## config.mk

```make
export PLATFORM = ihp-sg13g2
export DESIGN_NAME = wb_stage
export DESIGN_NICKNAME = d
export VERILOG_FILES = /design/src/rtl/wb_pkg.sv /design/src/rtl/wb_load_ext.sv /design/src/rtl/wb_stage.sv
export SDC_FILE = /design/constraint.sdc
export NUM_CORES = 1
export LEC_CHECK = 0
export ABC_AREA = 1
export BUFFER_PORTS_ARGS = -buffer_cell sg13g2_buf_4
export CAP_MARGIN = 10
export CORE_MARGIN = 25
export CORE_UTILIZATION = 50
export CTS_BUF_LIST = sg13g2_buf_4 sg13g2_buf_8 sg13g2_buf_16
export CTS_CLUSTER_DIAMETER = 60
export CTS_CLUSTER_SIZE = 8
export DETAILED_ROUTE_END_ITERATION = 8
export GPL_ROUTABILITY_DRIVEN = 0
export GPL_TIMING_DRIVEN = 0
export PLACE_DENSITY = 0.83
export SLEW_MARGIN = 20
export SYNTH_ARGS = -nofsm -noshare
export SYNTH_HDL_FRONTEND = slang
export SYNTH_SLANG_ARGS = --single-unit
```

## constraint.sdc

```tcl
create_clock -name i_clk -period 1.15 [get_ports i_clk]
set_clock_uncertainty 0.05 [all_clocks]
set_input_delay 0.0575 -clock i_clk [delete_from_list [all_inputs] [get_ports i_clk]]
set_output_delay 0.0575 -clock i_clk [all_outputs]
set_load 0.005 [all_outputs]
```

## src/rtl/wb_pkg.sv

```systemverilog
// ============================================================================
//  Module      : wb_pkg
//  Description : Shared types and constants for the writeback stage.
//  Revision    : 1.0 - initial release
// ============================================================================
`default_nettype none

package wb_pkg;

    typedef enum logic [1:0] {
        WB_SEL_ALU     = 2'b00,
        WB_SEL_MEM     = 2'b01,
        WB_SEL_PC4     = 2'b10,
        WB_SEL_ILLEGAL = 2'b11
    } wb_sel_t;

    localparam logic [2:0] c_funct3_lb  = 3'b000;
    localparam logic [2:0] c_funct3_lh  = 3'b001;
    localparam logic [2:0] c_funct3_lw  = 3'b010;
    localparam logic [2:0] c_funct3_lbu = 3'b100;
    localparam logic [2:0] c_funct3_lhu = 3'b101;

    typedef enum logic [1:0] {
        ST_IDLE  = 2'd0,
        ST_WRITE = 2'd1,
        ST_HALT  = 2'd2
    } wb_state_t;

endpackage

`default_nettype wire

```

## src/rtl/wb_load_ext.sv

```systemverilog
// ============================================================================
//  Module      : wb_load_ext
//  Description : Load-data alignment and sign/zero extension with fault flag.
//  Revision    : 1.0 - initial release
// ============================================================================
`default_nettype none

module wb_load_ext
    import wb_pkg::*;
(
    input  logic [2:0]  i_funct3,
    input  logic [1:0]  i_addr_lo,
    input  logic [31:0] i_mem_data,
    output logic [31:0] o_data,
    output logic        o_fault
);

    logic [7:0]  w_byte;
    logic [15:0] w_half;

    always_comb begin
        case (i_addr_lo)
            2'd0:    w_byte = i_mem_data[7:0];
            2'd1:    w_byte = i_mem_data[15:8];
            2'd2:    w_byte = i_mem_data[23:16];
            default: w_byte = i_mem_data[31:24];
        endcase
        w_half = i_addr_lo[1] ? i_mem_data[31:16] : i_mem_data[15:0];
    end

    always_comb begin
        o_data  = '0;
        o_fault = 1'b0;
        case (i_funct3)
            c_funct3_lb:  o_data = {{24{w_byte[7]}}, w_byte};
            c_funct3_lbu: o_data = {24'd0, w_byte};
            c_funct3_lh: begin
                o_data  = {{16{w_half[15]}}, w_half};
                o_fault = i_addr_lo[0];
            end
            c_funct3_lhu: begin
                o_data  = {16'd0, w_half};
                o_fault = i_addr_lo[0];
            end
            c_funct3_lw: begin
                o_data  = i_mem_data;
                o_fault = (i_addr_lo != 2'd0);
            end
            default: o_fault = 1'b1;
        endcase
    end

endmodule

`default_nettype wire

```

## src/rtl/wb_stage.sv

```systemverilog
// ============================================================================
//  Module      : wb_stage
//  Description : Writeback stage: result select, register-file write port,
//                decode forwarding and fault halt. Optional WB_INSTRET_EN
//                adds a 64-bit retired-instruction counter (o_instret).
//  Revision    : 1.0 - initial release
// ============================================================================
`default_nettype none

module wb_stage
    import wb_pkg::*;
(
    input  logic        i_clk,
    input  logic        i_reset,
    input  logic        i_valid,
    output logic        o_ready,
    input  logic        i_regWrite,
    input  logic [4:0]  i_rd,
    input  logic [1:0]  i_wbSel,
    input  logic [2:0]  i_funct3,
    input  logic [1:0]  i_addrLo,
    input  logic [31:0] i_aluResult,
    input  logic [31:0] i_memData,
    input  logic [31:0] i_pcPlus4,
`ifdef WB_INSTRET_EN
    output logic [63:0] o_instret,
`endif
    output logic        o_wrSig,
    output logic [4:0]  o_wrReg,
    output logic [31:0] o_wrData,
    output logic        o_en_WB,
    output logic        o_fwdValid,
    output logic [4:0]  o_fwdReg,
    output logic [31:0] o_fwdData,
    output logic        o_retire,
    output logic        o_halted
);

    wb_state_t   r_state;
    logic        r_en;
    logic        r_wr_sig;
    logic [4:0]  r_wr_reg;
    logic [31:0] r_wr_data;
    logic        r_halted;

    logic [31:0] w_load_data;
    logic        w_load_fault;
    logic [31:0] w_result;
    logic        w_illegal;

    wb_load_ext u_load_ext (
        .i_funct3   (i_funct3),
        .i_addr_lo  (i_addrLo),
        .i_mem_data (i_memData),
        .o_data     (w_load_data),
        .o_fault    (w_load_fault)
    );

    always_comb begin
        w_result  = i_aluResult;
        w_illegal = 1'b0;
        case (wb_sel_t'(i_wbSel))
            WB_SEL_ALU: w_result = i_aluResult;
            WB_SEL_MEM: begin
                w_result  = w_load_data;
                w_illegal = w_load_fault;
            end
            WB_SEL_PC4: w_result = i_pcPlus4;
            default:    w_illegal = 1'b1;
        endcase
    end

    // HALT is only reachable through a handshake and only reset leaves it.
    always_ff @(posedge i_clk) begin
        if (i_reset) begin
            r_state   <= ST_IDLE;
            r_en      <= 1'b0;
            r_wr_sig  <= 1'b0;
            r_wr_reg  <= '0;
            r_wr_data <= '0;
            r_halted  <= 1'b0;
        end else begin
            case (r_state)
                ST_IDLE, ST_WRITE: begin
                    if (i_valid && w_illegal) begin
                        r_state  <= ST_HALT;
                        r_en     <= 1'b0;
                        r_wr_sig <= 1'b0;
                        r_halted <= 1'b1;
                    end else if (i_valid) begin
                        r_state   <= ST_WRITE;
                        r_en      <= 1'b1;
                        r_wr_sig  <= i_regWrite && (i_rd != 5'd0);
                        r_wr_reg  <= i_rd;
                        r_wr_data <= w_result;
                    end else begin
                        r_state  <= ST_IDLE;
                        r_en     <= 1'b0;
                        r_wr_sig <= 1'b0;
                    end
                end
                default: begin
                    r_state  <= ST_HALT;
                    r_en     <= 1'b0;
                    r_wr_sig <= 1'b0;
                    r_halted <= 1'b1;
                end
            endcase
        end
    end

`ifdef WB_INSTRET_EN
    logic [63:0] r_instret;

    always_ff @(posedge i_clk) begin
        if (i_reset) begin
            r_instret <= '0;
        end else if (r_en) begin
            r_instret <= r_instret + 64'd1;
        end
    end

    assign o_instret = r_instret;
`endif

    assign o_ready    = (r_state != ST_HALT);
    assign o_en_WB    = r_en;
    assign o_retire   = r_en;
    assign o_wrSig    = r_wr_sig;
    assign o_wrReg    = r_wr_reg;
    assign o_wrData   = r_wr_data;
    assign o_fwdValid = r_wr_sig;
    assign o_fwdReg   = r_wr_reg;
    assign o_fwdData  = r_wr_data;
    assign o_halted   = r_halted;

endmodule

`default_nettype wire

```

==> Word level (Yosys, flattened, before mapping) <==
Index checks and enable logic that the tools add are counted.
{ "totals": {"reg_bits": 42, "out_inout_bits": 80, "word_cells": 48} }
{ "op_classes": {"n_eq_ne": 11, "muxes": 12, "n_bitwise": 3, "n_reduce_logical": 15} }
{ "op_table": {"columns": ["op", "count"], "rows": [
  ["$pmux W32 S5", 1],
  ["$pmux W32 S2", 1],
  ["$pmux W8 S3", 1],
  ["$mux W16", 1],
  ["$reduce_or A2 Y1", 4],
  ["$eq A2 B1 Y1 const B", 3],
  ["$eq A3 B3 Y1 const B", 2],
  ["$logic_not A2 Y1", 3],
  ["$reduce_bool A5 Y1", 1],
  ["$eq A2 B2 Y1 const B", 2],
  ["$mux W1", 4],
  ["$mux W2", 2],
  ["$ne A2 B2 Y1 const B", 2],
  ["$reduce_or A4 Y1", 1],
  ["$eq A3 B1 Y1 const B", 1],
  ["$eq A3 B2 Y1 const B", 1],
  ["$logic_not A3 Y1", 1],
  ["$not A1 Y1", 3],
  ["$pmux W1 S3", 1],
  ["$reduce_and A3 Y1", 1],
  ["$reduce_or A3 Y1", 1],
  ["$logic_and A1 B1 Y1", 2],
  ["$pmux W1 S2", 1],
  ["$reduce_bool A2 Y1", 1]
]} }

==> Logic depth before layout (Yosys ltp) <==
Gate-level depths: netlist (run 1).
{ "logic_depth": {"word_depth": 7, "depth_mapped": 13, "depth_no_buf": 10} }

==> Hierarchy <==
From an unflattened synthesis (run 1), not the netlist that was laid out.
{ "unflattened": {"hier_cells": 650, "hier_area_um2": 7146.5} }
{ "by_module_without_submodules": {"columns": ["mod", "instances", "cells_per_inst", "area_per_inst_um2", "seq_area_each_um2"], "rows": [
  ["wb_stage", 1, 468, 5660.9, 2008.5],
  ["wb_load_ext", 1, 182, 1485.6, 0.0]
]} }

==> Worst setup path before layout (run 1) <==
No wires, ideal clock.
{ "synth_path": {"path_kind": "input to register", "from": "in i_addrLo[1]", "to": "reg r_wr_data[7], in the netlist o_fwdData[7]", "setup_time_ns": 0.117, "arrival_ns": 0.746, "required_time_ns": 0.983, "slack_ns": 0.236, "path_stages": 13, "n_path_buf": 3, "cell_sequence": "buf_16 > nor2_2 > nand2_2 > nand2_2 > nand2_2 > nand2_2 > nand2_2 > buf_16 > inv_8 > buf_16 > nand2_2 > nor2_2 > nor2_2"} }
{ "synth_via": {"elab_chain_len": 6, "word_cells_on_any_way": 13, "cone_classes": "2 x eq/ne; 6 x mux; 1 x bitwise; 4 x reduce/logical"} }
{ "synth_rtl": {"columns": ["element", "line", "text"], "rows": [
  ["start, declared", "wb_stage.sv:21", "input logic [1:0] i_addrLo,"],
  ["branches (longest 6 deep; another with $pmux W32 S5)", null, null],
  ["end signal, assigned", "wb_stage.sv:95", "r_wr_data <= w_result;"],
  ["end, declared", "wb_stage.sv:43", "logic [31:0] r_wr_data;"]
]} }
Several ways; the timed one is not identified.
A chain may end at the register's enable or synchronous reset.

==> Worst setup path after layout (run 1) <==
{ "layout_path": {"from": "reg r_state[1]", "to": "reg r_wr_data[25], in the netlist o_fwdData[25]"} }
{ "layout_via": {"elab_chain_len": 3, "word_cells_on_any_way": 4, "cone_classes": "1 x eq/ne; 3 x reduce/logical"} }
{ "layout_rtl": {"columns": ["element", "line", "text"], "rows": [
  ["start, declared", "wb_stage.sv:39", "wb_state_t r_state;"],
  ["start signal, assigned", "wb_stage.sv:76", "r_state <= ST_IDLE;"],
  ["start signal, assigned", "wb_stage.sv:86", "r_state <= ST_HALT;"],
  ["start signal, assigned", "wb_stage.sv:91", "r_state <= ST_WRITE;"],
  ["$eq A2 B1 Y1 / $logic_not A2 Y1 (equally long branches)", "wb_stage.sv:83", "case (r_state)"],
  ["$reduce_or A2 Y1 (*)", "wb_stage.sv:83", null],
  ["$reduce_and A3 Y1 (no source line) (*)", null, null]
]} }
Mark *: on every way between the ends. The rest lies on a longest branch, timed or not.

==> results_dict.tcl, run 1 <==
set metrics [dict create \
    synth_cell_types 27 \
    drive_above_1_share 0.4435 \
    syn-cell-area_um2 6740 \
    num_io_pins 192 \
    antennaDiodeCount 0 \
    grt_pass1_vias 4266 \
    reg2regPathDepth 9 \
    metal2_length_um 11760 \
    stdcell_area_um2 10370 \
    grtUsageTotal 0.1006 \
    crit_type "register to register" \
    rows 30 \
    drt_wl_total_um 20810 \
    swShare 0.2332 \
    pwr_density_cell_nw_per_um2 391.0 \
    clk_latency_ps 230 \
    slew_violations 0 \
    drt_iter0_drc 282 \
    worst_slew_pin_slew_ps 233.8 \
    die_y_um 166.1 \
    fmax_mhz 910.1 \
    initial_core_util 0.5160 \
    ys_warn_count 1 \
    cts.sinks 41 \
    hold_slack_ps 54.48 \
    p_seq_frac 0.522 \
    cts_max_path_buffers 2 \
    yosys.area.top_type "dfrbpq_1" \
    htree_levels 3 \
    seq_area_frac_synth 0.2980 \
    fin_ws_ps 51.22 \
    critical_path_buf_inv_count 4 \
    crit_path_max_fanout 8 \
    hold_path_end "o_fwdData[2]" \
    fin_crit_ps 1099 \
    synth_most_common_cell "nand2_1" \
    die_w_um 166.1 \
    slowest_delay_ps 190 \
    syn_avg_cell_area_um2 12.58 \
    cp.required_ps 1210 \
    cap_violations 0 \
    startpoint_type "register" \
    ir_worst_vdd_mv 6.687 \
    place_ws_ps -769.8 \
    cts_tree "built" \
    setup_violations 0 \
    synth.area.top_cells "dfrbpq_1 (30%), nand2_1 (11%), nand2_2 (8.9%)" \
    place_hpwl_um 17720 \
    netlist_top_cells_count "nand2_1 (106), nand2_2 (55), nor2_1 (51)" \
    grt_start_max_net_pins 9 \
    ys.flop_type "dfrbpq_1" \
    wl_metal3_um 8028 \
    fin_nets 921 \
    path_clk_slew_ps 50 \
    area_delta_synth_final_pct 53.89 \
    slowest_stage "dfrbpq_2" \
    status "finished, final reports clean" \
    placed_area_um2 9948 \
    ys_seq_elements 41 \
    rsz0062_at_grt "true" \
    worstReg2RegEnd "o_fwdData[25]" \
    grt_pass1_wl_um 31240 \
    coreArea_um2 13060 \
    rrSetupSlack_ps 50 \
    netSwitchingPower_uw 945.9 \
    finalHoldViolations 0 \
    max_slew_margin 0.9068 \
    ant_nets 0 \
    drt_first_pass_iters 5 \
    drv_fanout 0 \
    fin_util 0.7940 \
    finalCritPeriodShare 0.9555 \
    grt_overflow 0 \
    crit_chain "nor2_1 > nand2_2 > buf_16 > buf_8 > buf_16 > buf_4 > nand2_1 > nand2_2 > a21oi_2" \
    crit_arrival_ps 1160 \
    combPwrFrac 0.313 \
    synthCells 536 \
    die_area_um2 27590 \
    p_int_mw 3.110 \
    crit_start "r_state[1]" \
    drc 0 \
    cp_top_family "buffers and inverters" \
    vias_per_cell 5.150 \
    vias 4192 \
    port-buffer-count 189 \
    root_buffer "buf_4" \
    cts-buffers-inserted 9 \
    worstHoldPathType "input port to register" \
    wl_per_cell_um 25.56 \
    worst_setup_path_end_kind "register" \
    reg2reg_from "r_state[1]" \
    tap_cells 0 \
    wl_metal4_um 1020 \
    clockPowerShare 0.166 \
    p_leak_nw 268.5 \
    finalPower_mw 4.056 \
    antenna_found_initial 0 \
    synth_top_area_frac 0.2980 \
    hp-start "i_memData[2]" \
    timing.hold.worst_path_depth 5 \
]
-- flip-flops by register name, summed over array words and instances (netlist names) --
signal	cells
r_state	1
o_fwdReg	5
o_fwdValid	1
o_fwdData	32
o_en_WB	1
o_halted	1
-- how the worst max path moves through the flow --
| stage | slack [ps] | to | depth (start not counted) |
|---|---|---|---|
| 2_1_floorplan | 240 | o_fwdData[7] | 13 |
| 3_3_place_gp | 30 | o_fwdData[11] | 8 |
| 3_5_place_dp | -770 | o_fwdData[4] | 14 |
| 4_1_cts | 2 | o_fwdData[4] | 9 |
| 5_1_grt | -10 | o_fwdData[26] | 8 |
| 6_report | 50 | o_fwdData[25] | 9 |
-- tightest hold or removal path: stages --
cell and delay [ps]:
buf_4 60, nand2_1 30, a21oi_1 60, nor2_1 70
nor2_1 30
-- cell type report --
class,count,area (µm²)
Clock buffer,9,130.6
Fill cell,598,2691
Inverter,49,297.6
Sequential cell,41,2010
Timing Repair Buffer,222,3130
Clock inverter,7,38.10
Multi-Input combinational cell,375,3536
Tie cell,41,297.6
Buffer,70,932.6
-- power groups by stage --
stage	logic [mW]	registers, mW	clock network [mW]
2_1_floorplan	0.592	2.13	0
3_3_place_gp	1.16	2.14	0
3_5_place_dp	1.22	2.14	0
4_1_cts	1.25	2.12	0.684
5_1_grt	1.37	2.12	0.751
6_report	1.27	2.12	0.672
-- routing by layer --
metal / vias to the layer above / GRT usage / share of wire
Metal4: 2 / 0.006230 / 0.049
Metal2: 1859 / 0.2714 / 0.56
Metal1: 2180 / - / -
Metal5: - / 0 / 0.00014
Metal3: 151 / 0.1406 / 0.39
-- layout by cell type (no fill, tap or decap), types with 8 or more instances in the layout --
master,Yosys,final
a21oi_1,33,30
a21oi_2,14,17
a22oi_1,34,34
buf_1,44,60
buf_2,8,11
buf_4,4,206
buf_8,7,10
dfrbpq_1,41,40
inv_1,46,53
nand2_1,106,105
nand2_2,55,56
nor2_1,51,51
nor2_2,30,30
nor2b_1,27,21
nor2b_2,2,8
tiehi,1,41
-- cells by family (layout without fill, tap and decap cells) --
| family | count (synthesis) | after routing | share of synthesized area |
|---|---|---|---|
| AND/OR/NAND/NOR | 292 | 292 | 0.3863 |
| AO/OA/AOI/OAI | 83 | 83 | 0.1320 |
| other | 1 | 41 | 0.001077 |
| buffers and inverters | 119 | 357 | 0.1825 |
| flip-flops | 41 | 41 | 0.2980 |
-- through the flow --
step / TNS, ps / instances
2_1_floorplan: 0 / 576
3_3_place_gp: 0 / 765
3_5_place_dp: -24950 / 789
4_1_cts: 0 / 814
5_1_grt: -39.12 / 814
6_report: 0 / 814
-- timing repair --
action                                  CTS  global route
cloned                                    0             0
endpoints found under the setup margin   39            29
hold buffers                              7             0
setup buffers                             2             0
endpoints found under the hold margin     8             0
pin swaps                                 1             2
gates resized for setup                  15            16
No activity file was read; power rests on OpenSTA's default activity.
==> inputs of run 2 (changes only) <==
--- a/config.mk
+++ b/config.mk
@@ -8,6 +8,7 @@
 export ABC_AREA = 1
 export BUFFER_PORTS_ARGS = -buffer_cell sg13g2_buf_4
 export CAP_MARGIN = 10
+export CORE_ASPECT_RATIO = 0.6
 export CORE_MARGIN = 25
 export CORE_UTILIZATION = 50
 export CTS_BUF_LIST = sg13g2_buf_4 sg13g2_buf_8 sg13g2_buf_16
==> run 2 against run 1 <==
Net effect: non-clock buffer count fell by 4; sequential share of layout area up 0.057 points; final cell count shrank 0.49%; total power is 8.5% higher; clock-buffer cell count unchanged; sequential cell count unchanged; wire length up 1.4%; critical path type is now input port to register.
==> results_dict.tcl, run 2 (synthesis results as in run 1) <==
set metrics [dict create \
    drt_wl_total_um 21100 \
    ir_worst_vdd_mv 10.36 \
    swShare 0.2302 \
    final_common_cell "buf_4" \
    slew_violations 0 \
    reg2reg_from "r_state[1]" \
    die_area_um2 27970 \
    vias 4081 \
    hp-start "i_rd[1]" \
    worst_slew_pin_slew_ps 241.1 \
    initial_core_util 0.5194 \
    drt_iter0_drc 312 \
    multi_input_area_um2 3505 \
    cp.required_ps 1150 \
    path_clk_slew_ps 30 \
    finalCritPeriodShare 0.9658 \
    clockPowerShare 0.234 \
    grt_pass1_wl_um 30810 \
    ant_nets 0 \
    finalPower_mw 4.401 \
    p_int_mw 3.387 \
    clk_latency_ps 170 \
    cts_max_path_buffers 2 \
    htree_levels 3 \
    p_seq_frac 0.483 \
    rows 23 \
    port-buffer-count 189 \
    antenna_found_initial 0 \
    place_ws_ps -781.1 \
    area_delta_synth_final_pct 53.30 \
    fin_crit_ps 1111 \
    cts.sinks 41 \
    die_w_um 199.9 \
    crit_type "input port to register" \
    fin_nets 917 \
    drc 0 \
    pwr_density_cell_nw_per_um2 425.9 \
    endpoint "o_fwdData[28]" \
    tap_cells 0 \
    drive_above_1_share 0.4383 \
    cts_tree "built" \
    rrSetupSlack_ps 50 \
    cap_violations 0 \
    place_hpwl_um 18350 \
    startpoint_type "input port" \
    wl_per_cell_um 26.05 \
    worstReg2RegEnd "o_fwdData[28]" \
    netSwitchingPower_mw 1.013 \
    grtUsageTotal 0.09959 \
    crit_arrival_ps 1110 \
    grt_pass1_vias 4267 \
    combPwrFrac 0.283 \
    vias_per_cell 5.038 \
    max_slew_margin 0.9039 \
    antennaDiodeCount 0 \
    final_cell_mix "buf_4 (198), nand2_1 (106), buf_1 (60), nand2_2 (55), inv_1 (53)" \
    largest_reg_flops 32 \
    setup_violations 0 \
    root_buffer "buf_8" \
    finalHoldViolations 0 \
    p_leak_nw 264.6 \
    grt_start_max_net_pins 9 \
    crit_path_max_fanout 8 \
    crit_start "i_funct3[0]" \
    coreArea_um2 12980 \
    reg2regPathDepth 8 \
    fin_ws_ps 39.38 \
    worst_setup_path_end_kind "register" \
    fillers 604 \
    drt_first_pass_iters 4 \
    die_y_um 139.9 \
    drv_fanout 0 \
    worstHoldPathType "input port to register" \
    regArea_um2 2009 \
    status "finished, final reports clean" \
    grt_overflow 0 \
    cts-buffers-inserted 9 \
    num_io_pins 192 \
    fmax_mhz 900.4 \
]
-- run 2: cell types whose count changed in the layout (fill, tap and decap cells not counted), moves of 2 or more --
cell / delta
buf_4: -8
buf_8: +8
dlygate4sd3_1: -6
nor2b_1: +4
nor2b_2: -4
a21oi_1: +3
a21oi_2: -3
buf_2: +2
-- run 2: area by class of cell --
cell class              instances  area share
inverters                      49     0.02880
multi-input cells             375      0.3392
clock inverters                 7    0.003687
repair buffers                218      0.2943
tie cells                      41     0.02880
flip-flops and latches         41      0.1944
clock buffers                   9     0.02054
plain buffers                  70     0.09025
-- run 2: how the worst min path moves through the flow --
stage / cells after the start / endpoint / slack (ps)
6_report: 3 / o_fwdValid / 20
5_1_grt: 3 / o_fwdValid / 9
4_1_cts: 3 / o_fwdValid / 0.7
3_5_place_dp: 3 / o_fwdValid / 160
3_3_place_gp: 3 / o_fwdValid / 160
2_1_floorplan: 2 / o_fwdValid / 90
-- run 2: power groups by stage --
stage | clock, mW | sequential [mW] | combinational [mW]
finish | 1.03 | 2.13 | 1.25
global placement | 0 | 2.14 | 1.16
global route | 1.11 | 2.14 | 1.35
floorplan | 0 | 2.13 | 0.592
detailed placement | 0 | 2.14 | 1.22
CTS | 1.04 | 2.13 | 1.24
-- run 2: repair_timing --
item                                    4_1_cts  5_1_grt
hold buffers                                  1        0
gates resized for setup                      17        7
endpoints found under the hold margin         1        0
pin swaps                                     2        1
setup buffers                                 2        2
endpoints found under the setup margin       39       23
-- run 2: critical path, stage by stage --
cell     delay, ps
buf_4           90
inv_4           30
nor2_2          90
buf_1          120
nand2_2         60
nor2_2         170
buf_8          130
buf_2          150
nor2_2          60
nand2_2         40
nand2_2         50
a21oi_2         80
-- run 2: metal layers --
| metal | global-route usage | vias to the layer above | wire length (µm) |
|---|---|---|---|
| Metal5 | 0 | - | 59 |
| Metal4 | 0 | 6 | 543 |
| Metal3 | 0.1673 | 114 | 9664 |
| Metal2 | 0.2382 | 1785 | 10830 |
| Metal1 | - | 2176 | - |
-- run 2: through the flow --
step                hold slack [ps]  area (µm²)  TNS [ps]  utilization  instances
floorplan                     93.36        7031         0            -        576
global route                  9.072       10330    -28.10       0.7962        810
CTS                          0.6587       10280         0       0.7924        808
detailed placement            164.1        9948    -25580       0.7665        789
global placement              162.4        9774         0       0.7531        765
finish                        18.44       10330         0       0.7962        810
==> inputs of run 3 (changes only) <==
--- a/config.mk
+++ b/config.mk
@@ -10,14 +10,14 @@
 export CAP_MARGIN = 10
 export CORE_ASPECT_RATIO = 0.6
 export CORE_MARGIN = 25
-export CORE_UTILIZATION = 50
+export CORE_UTILIZATION = 45
 export CTS_BUF_LIST = sg13g2_buf_4 sg13g2_buf_8 sg13g2_buf_16
 export CTS_CLUSTER_DIAMETER = 60
 export CTS_CLUSTER_SIZE = 8
 export DETAILED_ROUTE_END_ITERATION = 8
 export GPL_ROUTABILITY_DRIVEN = 0
 export GPL_TIMING_DRIVEN = 0
-export PLACE_DENSITY = 0.83
+export PLACE_DENSITY = 0.75
 export SLEW_MARGIN = 20
 export SYNTH_ARGS = -nofsm -noshare
 export SYNTH_HDL_FRONTEND = slang
==> run 3 against run 2 <==
Net effect: register-to-register slack gained 20 ps; non-clock buffer count down 2; clock-buffer cell count unchanged; final cell count fell by 0.25%; sequential cell count unchanged; clock power about the same; maximum frequency grew 0.44%; sequential share of layout area about the same; core utilization shrank 7.2 points; combinational power barely moved; wire length fell by 1.9%; worst hold slack better by 6.3 ps; largest cell class unchanged.
==> results_dict.tcl, run 3 (synthesis results as in run 1) <==
set metrics [dict create \
    rows 24 \
    finalCritPeriodShare 0.9615 \
    cts-buffers-inserted 9 \
    die_y_um 144.8 \
    rrSetupSlack_ps 70 \
    hold_path_end "o_fwdValid" \
    htree_levels 3 \
    max_slew_margin 0.9111 \
    ant_nets 0 \
    clk_latency_ps 180 \
    die_area_um2 30120 \
    grt_start_max_net_pins 9 \
    layout.cells.non_filler 808 \
    drv_fanout 0 \
    crit_path_max_fanout 8 \
    vias 4027 \
    reg2reg_from "r_state[1]" \
    final_common_cell "buf_4" \
    tap_cells 0 \
    final_cell_mix "buf_4 (199), nand2_1 (106), buf_1 (57), nand2_2 (55), inv_1 (53)" \
    antennaDiodeCount 0 \
    hp-start "i_rd[1]" \
    path_clk_slew_ps 30 \
    area_delta_synth_final_pct 53.49 \
    drive_above_1_share 0.4443 \
    slowest_delay_ps 160 \
    cp.required_ps 1160 \
    worst_slew_pin_slew_ps 222.9 \
    port-buffer-count 189 \
    die_w_um 208 \
    vias_per_cell 4.984 \
    clockPowerShare 0.236 \
    status "finished, final reports clean" \
    grt_overflow 0 \
    cap_violations 0 \
    timing.hold.worst_path_depth 3 \
    finalPower_mw 4.408 \
    place_inst 789 \
    place_hpwl_um 17870 \
    crit_type "input port to register" \
    grt_pass1_vias 4381 \
    drt_first_pass_iters 4 \
    fin_util 0.7243 \
    coreArea_um2 14280 \
    antenna_found_initial 0 \
    num_io_pins 192 \
    crit_arrival_ps 1110 \
    swShare 0.2306 \
    initial_core_util 0.4719 \
    worstReg2RegEnd "o_fwdData[8]" \
    finalHoldViolations 0 \
    root_buffer "buf_8" \
    cts.sinks 41 \
    wl_per_cell_um 25.63 \
    drt_wl_total_um 20710 \
    cts_max_path_buffers 2 \
    reg2regPathDepth 8 \
    worstHoldPathType "input port to register" \
    largest_reg_flops 32 \
    fmax_mhz 904.4 \
    drt_iter0_drc 255 \
    ir_worst_vdd_mv 4.683 \
    crit_chain "buf_4 > inv_4 > nor2_2 > buf_1 > nand2_2 > nor2_2 > buf_8 > buf_2 > nor2_2 > nand2_2 > nand2_2 > a21oi_2" \
    netSwitchingPower_mw 1.017 \
    p_int_mw 3.391 \
    p_seq_frac 0.482 \
    slowest_stage "nor2_2" \
    p_leak_nw 337.0 \
    fin_nets 915 \
    worst_setup_path_end_kind "register" \
    pwr_density_cell_nw_per_um2 426.1 \
    slew_violations 0 \
    startpoint_type "input port" \
    grtUsageTotal 0.09074 \
    cts_tree "built" \
    fin_crit_ps 1106 \
    grt_pass1_wl_um 30640 \
    combPwrFrac 0.282 \
    drc 0 \
    setup_violations 0 \
    rsz0062_at_grt "false" \
]
run 3: stage by stage:
step	hold WS [ps]	setup slack [ps]	area, µm²	setup TNS (ps)
after detailed placement	166.5	-810.1	9948	-26530
after floorplan	93.36	236.5	7031	0
final	24.70	44.28	10350	0
after CTS	1.252	1.142	10280	0
after global routing	18.40	0.4626	10350	0
after global placement	164.4	53.08	9774	0
run 3: cell type report:
type,instances,area [µm²]
Multi-Input combinational cell,375,3516
Fill cell,732,3937
Inverter,49,297.6
Clock buffer,9,212.3
Clock inverter,7,38.10
Buffer,70,932.6
Sequential cell,41,2010
Timing Repair Buffer,216,3041
Tie cell,41,297.6
run 3: power groups by stage:
stage | Sequential [mW] | Clock [mW] | Combinational [mW]
after floorplan | 2.13 | 0 | 0.592
after global placement | 2.14 | 0 | 1.17
after detailed placement | 2.14 | 0 | 1.22
after CTS | 2.13 | 1.06 | 1.23
after global routing | 2.14 | 1.12 | 1.35
final | 2.13 | 1.04 | 1.24
run 3: repair_timing:
item / in CTS / in global routing
endpoints found under the setup margin: 39 / 31
gates resized for setup: 16 / 12
endpoints found under the hold margin: 1 / 0
pin swaps: 2 / 2
setup buffers: 2 / 0
hold buffers: 1 / 0
run 3: layer usage:
layer,global-route usage,up-vias,routed length [µm]
Metal1,-,2172,-
Metal2,0.2069,1782,10410
Metal3,0.1596,71,9969
Metal4,0.0005735,2,316
Metal5,0,-,7
run 3: worst max-delay path, delay by kind of cell:
kind / cells / cell delay, ps
AO/OA/AOI/OAI: 1 / 60
buffers and inverters: 5 / 510
AND/OR/NAND/NOR: 6 / 470
run 3: worst max-delay path by stage:
| stage | start | to | slack [ps] | cells past startpoint |
|---|---|---|---|---|
| after detailed placement | i_funct3[0] | o_fwdData[3] | -810 | 14 |
| after global routing | r_state[1] | o_fwdData[5] | 0.5 | 10 |
| after CTS | r_state[1] | o_fwdData[5] | 1 | 10 |
| after floorplan | i_addrLo[1] | o_fwdData[7] | 240 | 13 |
| after global placement | i_funct3[0] | o_fwdData[3] | 50 | 13 |
| final | i_funct3[0] | o_fwdData[30] | 40 | 12 |
